===== src/rtl/id_ex_stage.sv =====
// ID/EX pipeline register with load-use hazard detection, bubble insertion
// and a saturating count of bubbles that squashed a real instruction.
module id_ex_stage #(
    parameter int CNT_W = 16
) (
    input  logic             clk,
    input  logic             reset_n,
    input  logic             id_valid,
    input  logic [9:0]       id_ctrl,
    input  logic [4:0]       id_rs,
    input  logic [4:0]       id_rt,
    input  logic [4:0]       id_rd,
    input  logic             id_uses_rt,
    input  logic [31:0]      id_rs_data,
    input  logic [31:0]      id_rt_data,
    input  logic [31:0]      id_imm,
    input  logic [31:0]      id_pcplus4,
    input  logic             flush,
    input  logic             ex_hold,
    output logic             ex_valid,
    output logic [9:0]       ex_ctrl,
    output logic [4:0]       ex_rs,
    output logic [4:0]       ex_rt,
    output logic [4:0]       ex_rd,
    output logic [31:0]      ex_rs_data,
    output logic [31:0]      ex_rt_data,
    output logic [31:0]      ex_imm,
    output logic [31:0]      ex_pcplus4,
    output logic             stall,
    output logic [CNT_W-1:0] bubble_count
);

    // id_ctrl = {reg_write, mem_read, mem_write, mem_to_reg, alu_src, reg_dst, alu_op[3:0]}
    localparam int MEM_READ_BIT = 8;

    logic             ex_valid_q, ex_valid_d;
    logic [9:0]       ex_ctrl_q, ex_ctrl_d;
    logic [4:0]       ex_rs_q, ex_rs_d;
    logic [4:0]       ex_rt_q, ex_rt_d;
    logic [4:0]       ex_rd_q, ex_rd_d;
    logic [31:0]      ex_rs_data_q, ex_rs_data_d;
    logic [31:0]      ex_rt_data_q, ex_rt_data_d;
    logic [31:0]      ex_imm_q, ex_imm_d;
    logic [31:0]      ex_pcplus4_q, ex_pcplus4_d;
    logic [CNT_W-1:0] bubble_count_q, bubble_count_d;

    logic load_use;
    logic bubble;

    // Stall semantics: stall=1 means upstream must hold PC and IF/ID this cycle;
    // the ID instruction is consumed only on an edge where stall and flush are both 0.
    always_comb begin
        load_use = ex_valid_q & ex_ctrl_q[MEM_READ_BIT] & (ex_rt_q != 5'd0) & id_valid &
                   ((ex_rt_q == id_rs) | (id_uses_rt & (ex_rt_q == id_rt)));
        bubble   = ~ex_hold & (flush | load_use);
    end

    assign stall = ex_hold | load_use;

    always_comb begin
        ex_valid_d     = ex_valid_q;
        ex_ctrl_d      = ex_ctrl_q;
        ex_rs_d        = ex_rs_q;
        ex_rt_d        = ex_rt_q;
        ex_rd_d        = ex_rd_q;
        ex_rs_data_d   = ex_rs_data_q;
        ex_rt_data_d   = ex_rt_data_q;
        ex_imm_d       = ex_imm_q;
        ex_pcplus4_d   = ex_pcplus4_q;
        bubble_count_d = bubble_count_q;
        if (!ex_hold) begin
            // Data fields are don't-care under a bubble, so they always follow ID.
            ex_rs_d      = id_rs;
            ex_rt_d      = id_rt;
            ex_rd_d      = id_rd;
            ex_rs_data_d = id_rs_data;
            ex_rt_data_d = id_rt_data;
            ex_imm_d     = id_imm;
            ex_pcplus4_d = id_pcplus4;
            if (bubble) begin
                ex_valid_d = 1'b0;
                ex_ctrl_d  = 10'd0;
                if (id_valid && !(&bubble_count_q)) begin
                    bubble_count_d = bubble_count_q + CNT_W'(1);
                end
            end else begin
                ex_valid_d = id_valid;
                ex_ctrl_d  = id_valid ? id_ctrl : 10'd0;
            end
        end
    end

    always_ff @(posedge clk or negedge reset_n) begin
        if (!reset_n) begin
            ex_valid_q     <= 1'b0;
            ex_ctrl_q      <= 10'd0;
            ex_rs_q        <= 5'd0;
            ex_rt_q        <= 5'd0;
            ex_rd_q        <= 5'd0;
            ex_rs_data_q   <= 32'd0;
            ex_rt_data_q   <= 32'd0;
            ex_imm_q       <= 32'd0;
            ex_pcplus4_q   <= 32'd0;
            bubble_count_q <= '0;
        end else begin
            ex_valid_q     <= ex_valid_d;
            ex_ctrl_q      <= ex_ctrl_d;
            ex_rs_q        <= ex_rs_d;
            ex_rt_q        <= ex_rt_d;
            ex_rd_q        <= ex_rd_d;
            ex_rs_data_q   <= ex_rs_data_d;
            ex_rt_data_q   <= ex_rt_data_d;
            ex_imm_q       <= ex_imm_d;
            ex_pcplus4_q   <= ex_pcplus4_d;
            bubble_count_q <= bubble_count_d;
        end
    end

    assign ex_valid     = ex_valid_q;
    assign ex_ctrl      = ex_ctrl_q;
    assign ex_rs        = ex_rs_q;
    assign ex_rt        = ex_rt_q;
    assign ex_rd        = ex_rd_q;
    assign ex_rs_data   = ex_rs_data_q;
    assign ex_rt_data   = ex_rt_data_q;
    assign ex_imm       = ex_imm_q;
    assign ex_pcplus4   = ex_pcplus4_q;
    assign bubble_count = bubble_count_q;

endmodule


===== config.mk =====
export PLATFORM = asap7
export DESIGN_NAME = id_ex_stage
export DESIGN_NICKNAME = d
export VERILOG_FILES = /design/src/rtl/id_ex_stage.sv
export SDC_FILE = /design/constraint.sdc
export NUM_CORES = 1
export LEC_CHECK = 0
export ABC_AREA = 1
export BUFFER_PORTS_ARGS = -buffer_cell BUFx2_ASAP7_75t_R
export CAP_MARGIN = 5
export CORE_MARGIN = 1
export CORE_UTILIZATION = 45
export CORNER = TC
export CTS_CLUSTER_DIAMETER = 15
export DETAILED_ROUTE_END_ITERATION = 8
export PLACE_DENSITY = 0.76
export SETUP_SLACK_MARGIN = 50.0
export SLEW_MARGIN = 25
export SYNTH_ARGS = -nofsm -noshare
export SYNTH_HDL_FRONTEND = slang
export SYNTH_SLANG_ARGS = --single-unit
export TNS_END_PERCENT = 1

===== constraint.sdc =====
# times in ps, capacitances in fF
create_clock -name clk -period 383 [get_ports clk]
set_input_delay 19.15 -clock clk [delete_from_list [all_inputs] [get_ports clk]]
set_output_delay 19.15 -clock clk [all_outputs]
set_load 0.5 [all_outputs]

; Word-level counts from Yosys, hierarchy flattened
; Index checks and enable logic that the tools add are counted.
[word_totals]
ff_bits = 170
output_inout_bits = 171
wordCells = 31
[op_classes]
n_addsub = 1
eq_ne = 2
n_mux = 3
n_bitwise = 10
n_reduce_logical = 5
[op_table]
columns = operator, n
row1 = 10-bit 2-to-1 mux, 2
row2 = "16-bit by 1-bit adder with 16-bit output, second input constant", 1
row3 = 16-bit AND reduction, 1
row4 = 5-bit == test, 2
row5 = 1-bit bitwise AND, 6
row6 = 5-bit nonzero test, 1
row7 = 1-bit OR, 3
row8 = 3-bit AND reduction, 1
row9 = 1-bit logical AND, 1
row10 = 1-bit logical NOT, 1
row11 = 1-bit 2-to-1 mux, 1
row12 = 1-bit inverter, 1

; Logic depth before layout (Yosys ltp)
; Gate-level depths: netlist of the first run.
[logic_depth]
depth_word = 7
mapped_depth = 10
ltp_nobuf = 9

; Worst setup path before layout of the first run
; Ideal clock, no wire load.
[synth_timing]
path_type = flip-flop to flip-flop
from = reg bubble_count_q[0], in the netlist bubble_count[0]
to = reg bubble_count_q[5], in the netlist bubble_count[5]
setup_ps = 22.5
arrival_time_ps = 271.1
t_required_ps = 360.5
path_slack_ps = 89.4
stages_incl_launch_ff = 10
path_buffers = 1
cell_sequence = DFFASRHQNx1 NOR2x2 NAND2x2 NOR3x2 NAND2x2 INVx3 NAND3x2 BUFx4f NAND3x1 NAND2x2
[synth_between]
elab_chain_len = 4
word_cells_on_any_way = 5
[synth_rtl]
columns = element, line
row1 = start: declaration, 45  ; logic [CNT_W-1:0] bubble_count_q, bubble_count_d;
row2 = start signal: assignment, 115  ; bubble_count_q <= bubble_count_d;
row3 = branches (longest 4 deep; another with 16-bit by 1-bit adder with 16-bit output), n/a
; Several ways; the timed one is not identified.
; A chain may end at the register's enable or synchronous reset.

; Worst setup path after layout of the first run
[layout_timing]
from = reg ex_rt_q[0], in the netlist ex_rt[0]
to = out stall
[layout_between]
elab_chain_len = 5
word_cells_on_any_way = 9
[layout_rtl]
columns = element, line
row1 = start: declaration, 39  ; logic [4:0] ex_rt_q, ex_rt_d;
row2 = start signal: assignment, 109  ; ex_rt_q <= ex_rt_d;
row3 = 5-bit == test / 5-bit nonzero test (equally long branches), "54, 53"
row4 = 1-bit bitwise AND (on tied branches), "54, 53"
row5 = 1-bit OR / 1-bit bitwise AND (equally long branches), "54, 53"
row6 = 1-bit bitwise AND *, 53  ; load_use = ex_valid_q & ex_ctrl_q[MEM_READ_BIT] & (ex_rt_q != 5'd0) & id_valid &
row7 = 1-bit OR *, 58  ; assign stall = ex_hold | load_use;
row8 = end: declaration, 29  ; output logic stall,
; Mark *: on every way between the ends. The rest lies on a longest branch, timed or not.

==> metrics.md, run 1 <==
| Metric | Value |
|---|---|
| Status | completed |
| Main area contributors after synthesis | DFFASRHQNx1 (55%), NOR2x1 (11%), AO21x1 (11%), INVx1 (6.6%), OAI21x1 (3.1%) |
| Worst-Skew Late Latency | 85 ps |
| Hpwl dp | 1980 um |
| Flops & latches, synth | 170 |
| Hold depth | 5 |
| VDD IR max | 0.00383 V |
| Max FO, Critical Path | 5 |
| First drt pass iteration count | 5 |
| Post-synthesis cell count | 817 |
| Avg WL per Cell | 1.82 um |
| Final Cycle Share | 83.7% |
| Largest net degree at the start of global routing | 109 |
| Clock Skew | 6.36 ps |
| CP arrival | 301 ps |
| Leakage | 137 nW |
| Die Wd | 18.2 um |
| Main synth FF type | DFFASRHQNx1 |
| Commonest non-fill, non-tap cell in the layout | BUFx2 |
| CTS tree | done |
| Vias in the first global route | 9707 |
| Ys async rst share | 100% |
| Synth cell types | 25 |
| Slew at the pin closest to its max-slew limit | 265 ps |
| Die Height | 18.2 um |
| Sink Count | 170 |
| N_diodes | 0 |
| Iteration-0 DRC Markers | 239 |
| Fin. max-slew vios | 0 |
| # DRC | 0 |
| Crit path kind | register to output pin |
| Final wirelength | 3580 um |
| Unrepaired setup endpoints after global routing | true |
| Share of layout cells above drive strength 1 | 51.2% |
| PD cells | 6730 nW/um^2 |
| Initial Util | 45.9% |
| CP required | 364 ps |
| Sequential element share of the synthesized area | 54.8% |
| Area post-placement | 150 sq um |
| Min Tclk post-route | 321 ps |
| # nets final | 1999 |
| Most frequent cells in the layout | BUFx2 (864), INVx1 (177), DFFASRHQNx1 (170), TIEHIx1 (170), NOR2x1 (150) |
| First-pass GRT wire length | 4660 um |
| Gpl congestion | 0.558 |
| Highest Clock Rate | 3120 MHz |
| Post-route ant nets | 0 |
| Design area | 196 sq um |
| HP Class | input pin to register |
| Yosys top cell by area | DFFASRHQNx1 |
| Top-area cell type share of the netlist area | 54.8% |
| Syn Area/Cell | 0.144 sq um |
| Crit end category | output pin |
| Area Growth Syn to Fin | 67.0% |
| Rows | 59 |
| Worst Reg-to-Reg Cells | 9 |
| Top Ports | 330 |
| Max-cap violations | 0 |
| CTS clk-pin slew, worst paths | 20 ps |
| Clk root buf | BUFx4 |
| Core Region | 256 sq um |
| Setup total negative slack | 0 ps |
| Die area | 330 sq um |
| # setup viols final | 0 |
| # port buffers | 329 |
| Non-Filler Instances | 1971 |
| CP Launch Type | register |
| DR vias/cell | 5.73 |
| Total CTS buffers | 17 |
| Tot GR Track Use | 10.9% |
| Via total after detailed routing | 11285 |
| CTS max path bufs | 2 |
| Area of the mapped netlist | 118 sq um |
| Inst Count DP | 1403 |
| Rel. slew slack | 17.3% |
| Max H-tree Level | 4 |
| YS warnings | 1 |
| Total grt overflow | 0 |
| Final Power | 1.32 mW |
| Hold Vio Cnt, Final | 0 |
-- stage by stage --
step / setup WS, ps / hold WS, ps / util (%)
after floorplan: 89.4 / -2.01 / -
after global placement: 78.6 / 41.0 / 58.7
after detailed placement: 71.2 / 41.4 / 58.7
after CTS: 57.6 / -49.2 / 69.3
after global routing: 46.2 / -0.301 / 76.6
final: 62.5 / 4.10 / 76.6
-- cell type report --
cell class / instances / area [sq um]
clock buffer: 19 / 3.51
clock inverter: 13 / 2.64
fill: 1021 / 59.9
inverter: 188 / 8.44
multi-input combinational: 421 / 41.8
sequential: 170 / 64.4
tap: 118 / 3.44
tie: 170 / 7.44
timing repair buffer: 872 / 64.7
-- cell usage after synthesis (3+ instances only) --
library cell / number
AND3x1: 3
INVx2: 8
AO21x1: 143
BUFx2: 33
NAND3x1: 15
BUFx6f: 3
NOR3x1: 3
NOR2x1: 150
DFFASRHQNx1: 170
NAND2x1: 38
INVx1: 178
XOR2x2: 22
OAI21x1: 31
NAND2x2: 4
-- power by group --
group          switching [mW]  total (mW)  internal (mW)
clock                   0.241       0.454          0.214
combinational           0.160       0.372          0.212
sequential             0.0421       0.496          0.454
total                   0.443        1.32          0.879
-- logic make-up after synthesis --
| kind of cell | share of synthesized area, % |
|---|---|
| buffers and inverters | 9.66 |
| DFF | 54.8 |
| AOI/OAI and AO/OA | 13.9 |
| and+or+nand+nor | 18.5 |
| other | 0.0372 |
| xor gates and xnor gates | 3.14 |
-- path summary, 6_finish.rpt --
kind / from / end / slack [ps]
max in group asynchronous: reset_n / ex_pcplus4[0] / 300
hold / removal: id_rs_data[25] / ex_rs_data[25] / 4
min in group asynchronous: reset_n / ex_rt_data[18] / 8
hold reg to reg: bubble_count[15] / bubble_count[15] / 68
setup reg to reg: bubble_count[0] / bubble_count[5] / 67
setup / recovery: ex_rt[0] / stall / 62
-- state kept, by name (all words and copies together) (netlist names) --
signal,count
ex_imm,32
ex_pcplus4,32
ex_rs_data,32
ex_rt_data,32
bubble_count,16
ex_ctrl,10
ex_rd,5
ex_rs,5
ex_rt,5
ex_valid,1
-- per-layer routing --
metal / global-route usage (%) / up-vias / wire length [um]
M7: 0 / - / 0
M6: 0 / 0 / 0
M5: 4.17 / 0 / 170
M4: 6.32 / 195 / 534
M3: 21.2 / 940 / 1840
M2: 22.6 / 5837 / 1040
M1: - / 4313 / -
-- repair_timing --
action                                  CTS  global route
endpoints found under the hold margin   192           129
endpoints found under the setup margin    0            10
hold buffers                            288           246
resized for setup                         0             1
setup buffers                             0             0
-- critical path, cell delays in order, from the launching register on --
cell         delay, ps
DFFASRHQNx1         82
XOR2x2              40
NAND2x1             20
NOR3x1              20
OAI21x1             22
NAND2x1             11
BUFx2               21
(Power assumes the default switching activity.)
==> run 2, diff against run 1 <==
clock period = 330 ps   (was 383 ps; I/O delays follow)
==> metrics.md, run 2 (synthesis gave the netlist of run 1 again) <==
| Metric | Value |
|---|---|
| Status | completed |
| Rel. slew slack | 30.4% (+13 points) |
| Core Region | 256 sq um (unchanged) |
| Final Cycle Share | 93.8% |
| Reg2reg setup slack | 25 ps (-42 ps) |
| Setup total negative slack | 0 ps (unchanged) |
| Vias in the first global route | 9881 (+1.8%) |
| Fin. max-slew vios | 0 (unchanged) |
| Highest Clock Rate | 3230 MHz |
| Hold Path End | ex_imm[11] |
| Most frequent cells in the layout | BUFx2 (913), INVx1 (177), DFFASRHQNx1 (170), TIEHIx1 (170), NOR2x1 (150) |
| Crit path kind | register to output pin |
| DR vias/cell | 5.82 (+1.7%) |
| P_int | 1.04 mW (+19%) |
| Max FO, Critical Path | 4 (-1) |
| # DRC | 0 (unchanged) |
| Worst-Skew Late Latency | 86 ps (about the same) |
| Total CTS buffers | 17 (unchanged) |
| # nets final | 2069 (+3.5%) |
| CTS max path bufs | 2 (unchanged) |
| Share of layout cells above drive strength 1 | 53.3% (+2.0 points) |
| Max-cap violations | 0 (unchanged) |
| Die area | 330 sq um (unchanged) |
| Worst Reg-to-Reg Cells | 7 (-2) |
| Largest net degree at the start of global routing | 93 (-15%) |
| Total grt overflow | 0 (unchanged) |
| VDD IR max | 0.00357 V (-6.7%) |
| PD cells | 7710 nW/um^2 (+15%) |
| Sink Count | 170 (unchanged) |
| Crit end category | output pin |
| Tot GR Track Use | 11.2% (+0.26 points) |
| Hold depth | 5 (unchanged) |
| Post-route ant nets | 0 (unchanged) |
| Crit Reg-Reg Endpoint | ex_ctrl[5] |
| Clock Skew | 7.62 ps (+1.27 ps) |
| Min Tclk post-route | 310 ps |
| Rows | 59 (unchanged) |
| Psw | 0.509 mW (+15%) |
| Final Power | 1.55 mW (+17%) |
| Die Height | 18.2 um (unchanged) |
| Clk root buf | BUFx4 |
| Iteration-0 DRC Markers | 342 (+43%) |
| CP required | 314 ps (-50 ps) |
| Post-placement setup slack | 28.0 ps (-43.2 ps) |
| Final WS setup | 20.4 ps (-42.0 ps) |
| Top Ports | 330 (unchanged) |
| HP Class | input pin to register |
| Avg WL per Cell | 1.91 um (+5.3%) |
| Sw frac | 32.8% (-0.73 points) |
| Leakage | 143 nW (+4.4%) |
| Core Util, Final | 78.5% (+1.9 points) |
| Clock network power share | 33.7% (-0.7 points) |
| Area Growth Syn to Fin | 71.2% |
| Final wirelength | 3910 um (+9.0%) |
| Hpwl dp | 2050 um (+3.3%) |
| Commonest non-fill, non-tap cell in the layout | BUFx2 |
| First drt pass iteration count | 4 (-1) |
| Slew at the pin closest to its max-slew limit | 223 ps (-41.9 ps) |
| Register share of total power | 37.1% (-0.4 points) |
| CTS tree | done |
| Via total after detailed routing | 11884 (+5.3%) |
| Unrepaired setup endpoints after global routing | true |
| Die Wd | 18.2 um (unchanged) |
| Initial Util | 45.9% (unchanged) |
| CTS clk-pin slew, worst paths | 21 ps (about the same) |
| # port buffers | 329 (unchanged) |
| Max H-tree Level | 4 (unchanged) |
| N_diodes | 0 (unchanged) |
| Worst Hold Launch | id_imm[11] |
| Comb power frac | 29.2% (+1.0 points) |
| First-pass GRT wire length | 4760 um (+2.3%) |
| CP arrival | 293 ps (-8 ps) |
| Hold Vio Cnt, Final | 0 (unchanged) |
| CP Launch Type | register |
| # setup viols final | 0 (unchanged) |
| Gpl congestion | 0.565 (+1.3%) |
| Reg-to-reg startpoint | ex_rt[3] |
-- run 2: layout make-up --
class / count / area, sq um
Fill cell: 945 / 55.0
Clock buffer: 20 / 3.82
Sequential cell: 170 / 64.4
Tap cell: 118 / 3.44
Multi-Input combinational cell: 421 / 42.2
Tie cell: 170 / 7.44
Inverter: 188 / 8.44
Clock inverter: 12 / 1.91
Timing Repair Buffer: 942 / 69.6
-- run 2: per-layer routing --
| layer | GRT usage [%] | up-vias | wire [um] |
|---|---|---|---|
| M7 | 0 | - | 0 |
| M3 | 23.1 | 986 | 2090 |
| M2 | 22.6 | 6202 | 1110 |
| M6 | 0 | 0 | 0 |
| M1 | - | 4453 | - |
| M4 | 5.60 | 243 | 490 |
| M5 | 3.87 | 0 | 216 |
-- run 2: what timing repair did --
action                                  CTS  global route
hold buffers                            291           294
setup buffers                            10             6
pin swaps                                 8             4
gates resized for setup                   3             0
endpoints found under the setup margin   27            27
endpoints found under the hold margin   219           204
-- run 2: worst max path at each step --
stage                         start              end  cells past startpoint
CTS                        ex_rt[2]            stall                      6
global route               ex_rt[3]            stall                      6
global placement    bubble_count[3]  bubble_count[5]                      9
detailed placement         ex_rt[4]       ex_ctrl[6]                      7
finish                     ex_rt[3]            stall                      6
floorplan           bubble_count[0]  bubble_count[5]                     10
-- run 2: per-stage QoR --
step / area [sq um] / hold slack [ps] / std cells
global route: 201 / -1.61 / 2041
floorplan: 125 / -4.66 / 986
CTS: 179 / -51.1 / 1741
global placement: 151 / 39.0 / 1408
finish: 201 / 0.149 / 2041
detailed placement: 151 / 39.3 / 1408
-- run 2: power groups by stage --
| stage | registers, mW | clock network (mW) | logic (mW) |
|---|---|---|---|
| after floorplan | 0.579 | 0 | 0.170 |
| after global placement | 0.582 | 0 | 0.292 |
| after detailed placement | 0.583 | 0 | 0.294 |
| after CTS | 0.572 | 0.523 | 0.369 |
| after global routing | 0.578 | 0.542 | 0.472 |
| final | 0.576 | 0.523 | 0.454 |
-- run 2: worst max-delay path: stages (launching register included) --
cell,delay (ps)
DFFASRHQNx1,80
XOR2x2,50
NAND2x2,14
NOR3x1,15
OAI21x1,15
NAND2x1,13
BUFx3,21
==> run 3, diff against run 2 <==
ABC_AREA = unset   (was 1)
MAX_ROUTING_LAYER = M5   (was unset)
==> metrics.md, run 3 <==
| Metric | Value |
|---|---|
| Status | completed |
| Hold Vio Cnt, Final | 0 (unchanged) |
| Syn Area/Cell | 0.147 sq um (+2.3%) |
| First-pass GRT wire length | 4620 um (-3.1%) |
| Yosys top cell by area | DFFASRHQNx1 |
| GRT M3 Usage | 23.0% (-0.075 points) |
| Avg WL per Cell | 2.07 um (+8.3%) |
| Clock Skew | 5.94 ps (-1.69 ps) |
| Multi-input gate area in the final layout | 35.0 sq um (-17%) |
| Post-route ant nets | 0 (unchanged) |
| Worst Reg-to-Reg Cells | 6 (-1) |
| # nets final | 1995 (-3.6%) |
| Post-synthesis cell count | 746 (-8.7%) |
| Via total after detailed routing | 11735 (-1.3%) |
| Worst-Skew Late Latency | 85 ps (about the same) |
| Die area | 311 sq um (-5.8%) |
| DR vias/cell | 5.98 (+2.7%) |
| CP arrival | 296 ps (+3 ps) |
| Unrepaired setup endpoints after global routing | true |
| Hold depth | 5 (unchanged) |
| CTS clk-pin slew, worst paths | 17 ps (-4 ps) |
| Iteration-0 DRC Markers | 299 (-13%) |
| Top-count cell post-synth | INVx1 |
| CTS max path bufs | 2 (unchanged) |
| Core Region | 239 sq um (-6.6%) |
| Main synth FF type | DFFASRHQNx1 |
| Final WS setup | 17.1 ps (-3.35 ps) |
| Area of the mapped netlist | 110 sq um (-6.6%) |
| Sequential element share of the synthesized area | 58.6% (+3.8 points) |
| CP required | 314 ps (about the same) |
| Tot GR Track Use | 15.2% (+4.0 points) |
| Total grt overflow | 0 (unchanged) |
| Worst hold slack | 4.10 ps (+3.95 ps) |
| Post-placement setup slack | 29.3 ps (+1.37 ps) |
| PD cells | 8370 nW/um^2 (+8.5%) |
| Fin. max-slew vios | 0 (unchanged) |
| Crit end category | output pin |
| Share of layout cells above drive strength 1 | 61.7% (+8.5 points) |
| CP Launch Type | register |
| VDD IR max | 0.00379 V (+6.0%) |
| Largest net degree at the start of global routing | 155 (+67%) |
| Core Util, Final | 80.3% (+1.8 points) |
| Flops & latches, synth | 170 (unchanged) |
| HP Class | input pin to register |
| Top Ports | 330 (unchanged) |
| Sink Count | 170 (unchanged) |
| GRT busiest layer | M2 |
| Gpl congestion | 0.632 (+12%) |
| GR Layer Usage M4 | 6.30% (+0.70 points) |
| YS warnings | 1 (unchanged) |
| Max H-tree Level | 4 (unchanged) |
| # DRC | 0 (unchanged) |
| # setup viols final | 0 (unchanged) |
| Crit path kind | register to output pin |
| Initial Util | 45.9% (about the same) |
| Sequential cell area | 64.4 sq um (unchanged) |
| Die Height | 17.6 um (-3.0%) |
| Area Growth Syn to Fin | 74.9% |
| Final wirelength | 4070 um (+4.1%) |
| Ys async rst share | 100% (unchanged) |
| Synth cell types | 30 (+20%) |
| Vias in the first global route | 9323 (-5.6%) |
| Die Wd | 17.6 um (-3.0%) |
| Leakage | 141 nW (-1.4%) |
| Rows | 57 (-3.4%) |
| Max FO, Critical Path | 4 (unchanged) |
| GR Util M2 | 24.4% (+1.8 points) |
| Setup total negative slack | 0 ps (unchanged) |
| Min Tclk post-route | 313 ps (+3.35 ps) |
| First drt pass iteration count | 4 (unchanged) |
| Most frequent cells in the layout | BUFx2 (928), INVx1 (175), DFFASRHQNx1 (170), TIEHIx1 (170), AND2x2 (147) |
| Clk root buf | BUFx4 |
| Final Power | 1.61 mW (+3.6%) |
| Slew at the pin closest to its max-slew limit | 306 ps (+83.4 ps) |
| N_diodes | 0 (unchanged) |
| CTS tree | done |
| Top-area cell type share of the netlist area | 58.6% (+3.8 points) |
| Final Cycle Share | 94.8% (+1.0 points) |
| Total CTS buffers | 17 (unchanged) |
| Fill cell count | 811 (-14%) |
| Commonest non-fill, non-tap cell in the layout | BUFx2 |
| Highest Clock Rate | 3200 MHz (-1.1%) |
| Max-cap violations | 0 (unchanged) |
| Rel. slew slack | 4.31% (-26 points) |
| Hpwl dp | 1960 um (-4.3%) |
| Synth top cells by count | INVx1 (176), DFFASRHQNx1 (170), AND2x2 (147), AO21x1 (145), BUFx2 (33) |
| Main area contributors after synthesis | DFFASRHQNx1 (59%), AND2x2 (12%), AO21x1 (12%), INVx1 (7.0%), BUFx2 (2.2%) |
| # port buffers | 329 (unchanged) |
[run 3: final cells by class]
type                            instances  area share, %
Inverter                              176           4.03
Clock buffer                           20           1.92
Tap cell                              114           1.73
Timing Repair Buffer                  936           35.8
Tie cell                              170           3.87
Multi-Input combinational cell        365           18.2
Sequential cell                       170           33.5
Clock inverter                         12          0.910
[run 3: power breakdown]
part / leakage (nW) / switching [mW] / internal (mW) / total, mW
Combinational: 105 / 0.215 / 0.288 / 0.503
Clock: 7.09 / 0.263 / 0.252 / 0.515
Sequential: 29.5 / 0.0359 / 0.555 / 0.591
Total: 141 / 0.514 / 1.09 / 1.61
[run 3: cells by family after synthesis]
family                    after synthesis  synth area share, %
buffers and inverters                 210                 9.43
and+or+nand+nor                       179                 14.8
DFF                                   170                 58.6
AOI/OAI and AO/OA                     165                 14.0
xor gates and xnor gates               21                 3.14
other                                   1               0.0398
[run 3: repair_timing]
item	CTS	global route
pin swaps	3	1
gates resized for setup	1	0
hold buffers	275	325
endpoints found under the hold margin	204	202
endpoints found under the setup margin	12	27
setup buffers	1	0
cloned	0	0
[run 3: per-layer routing]
metal / vias up / wire length, um
M1: 4253 / -
M2: 6065 / 1140
M3: 1209 / 2120
M4: 208 / 596
M5: 0 / 202
M6: 0 / 0
M7: - / 0
[run 3: path summary, 6_finish.rpt]
path / to / slack [ps] / startpoint
max reg2reg: bubble_count[3] / 26 / ex_rt[2]
max: stall / 17 / ex_rt[1]
max in group asynchronous: ex_imm[20] / 232 / reset_n
min in group asynchronous: ex_rd[3] / 25 / reset_n
min: ex_rs_data[28] / 4 / id_rs_data[28]
min reg2reg: bubble_count[15] / 61 / bubble_count[15]
[run 3: worst max-delay path, cell delays in order, from the launching register on]
cell and delay (ps):
DFFASRHQNx1 73, XOR2x2 42, AND5x2 43, AOI21x1 15
OAI21x1 15, BUFx3 23
[run 3: through the flow]
step | instances | area [sq um]
2_1_floorplan | 915 | 117
3_3_place_gp | 1330 | 143
3_5_place_dp | 1330 | 143
4_1_cts | 1638 | 169
5_1_grt | 1963 | 192
6_report | 1963 | 192
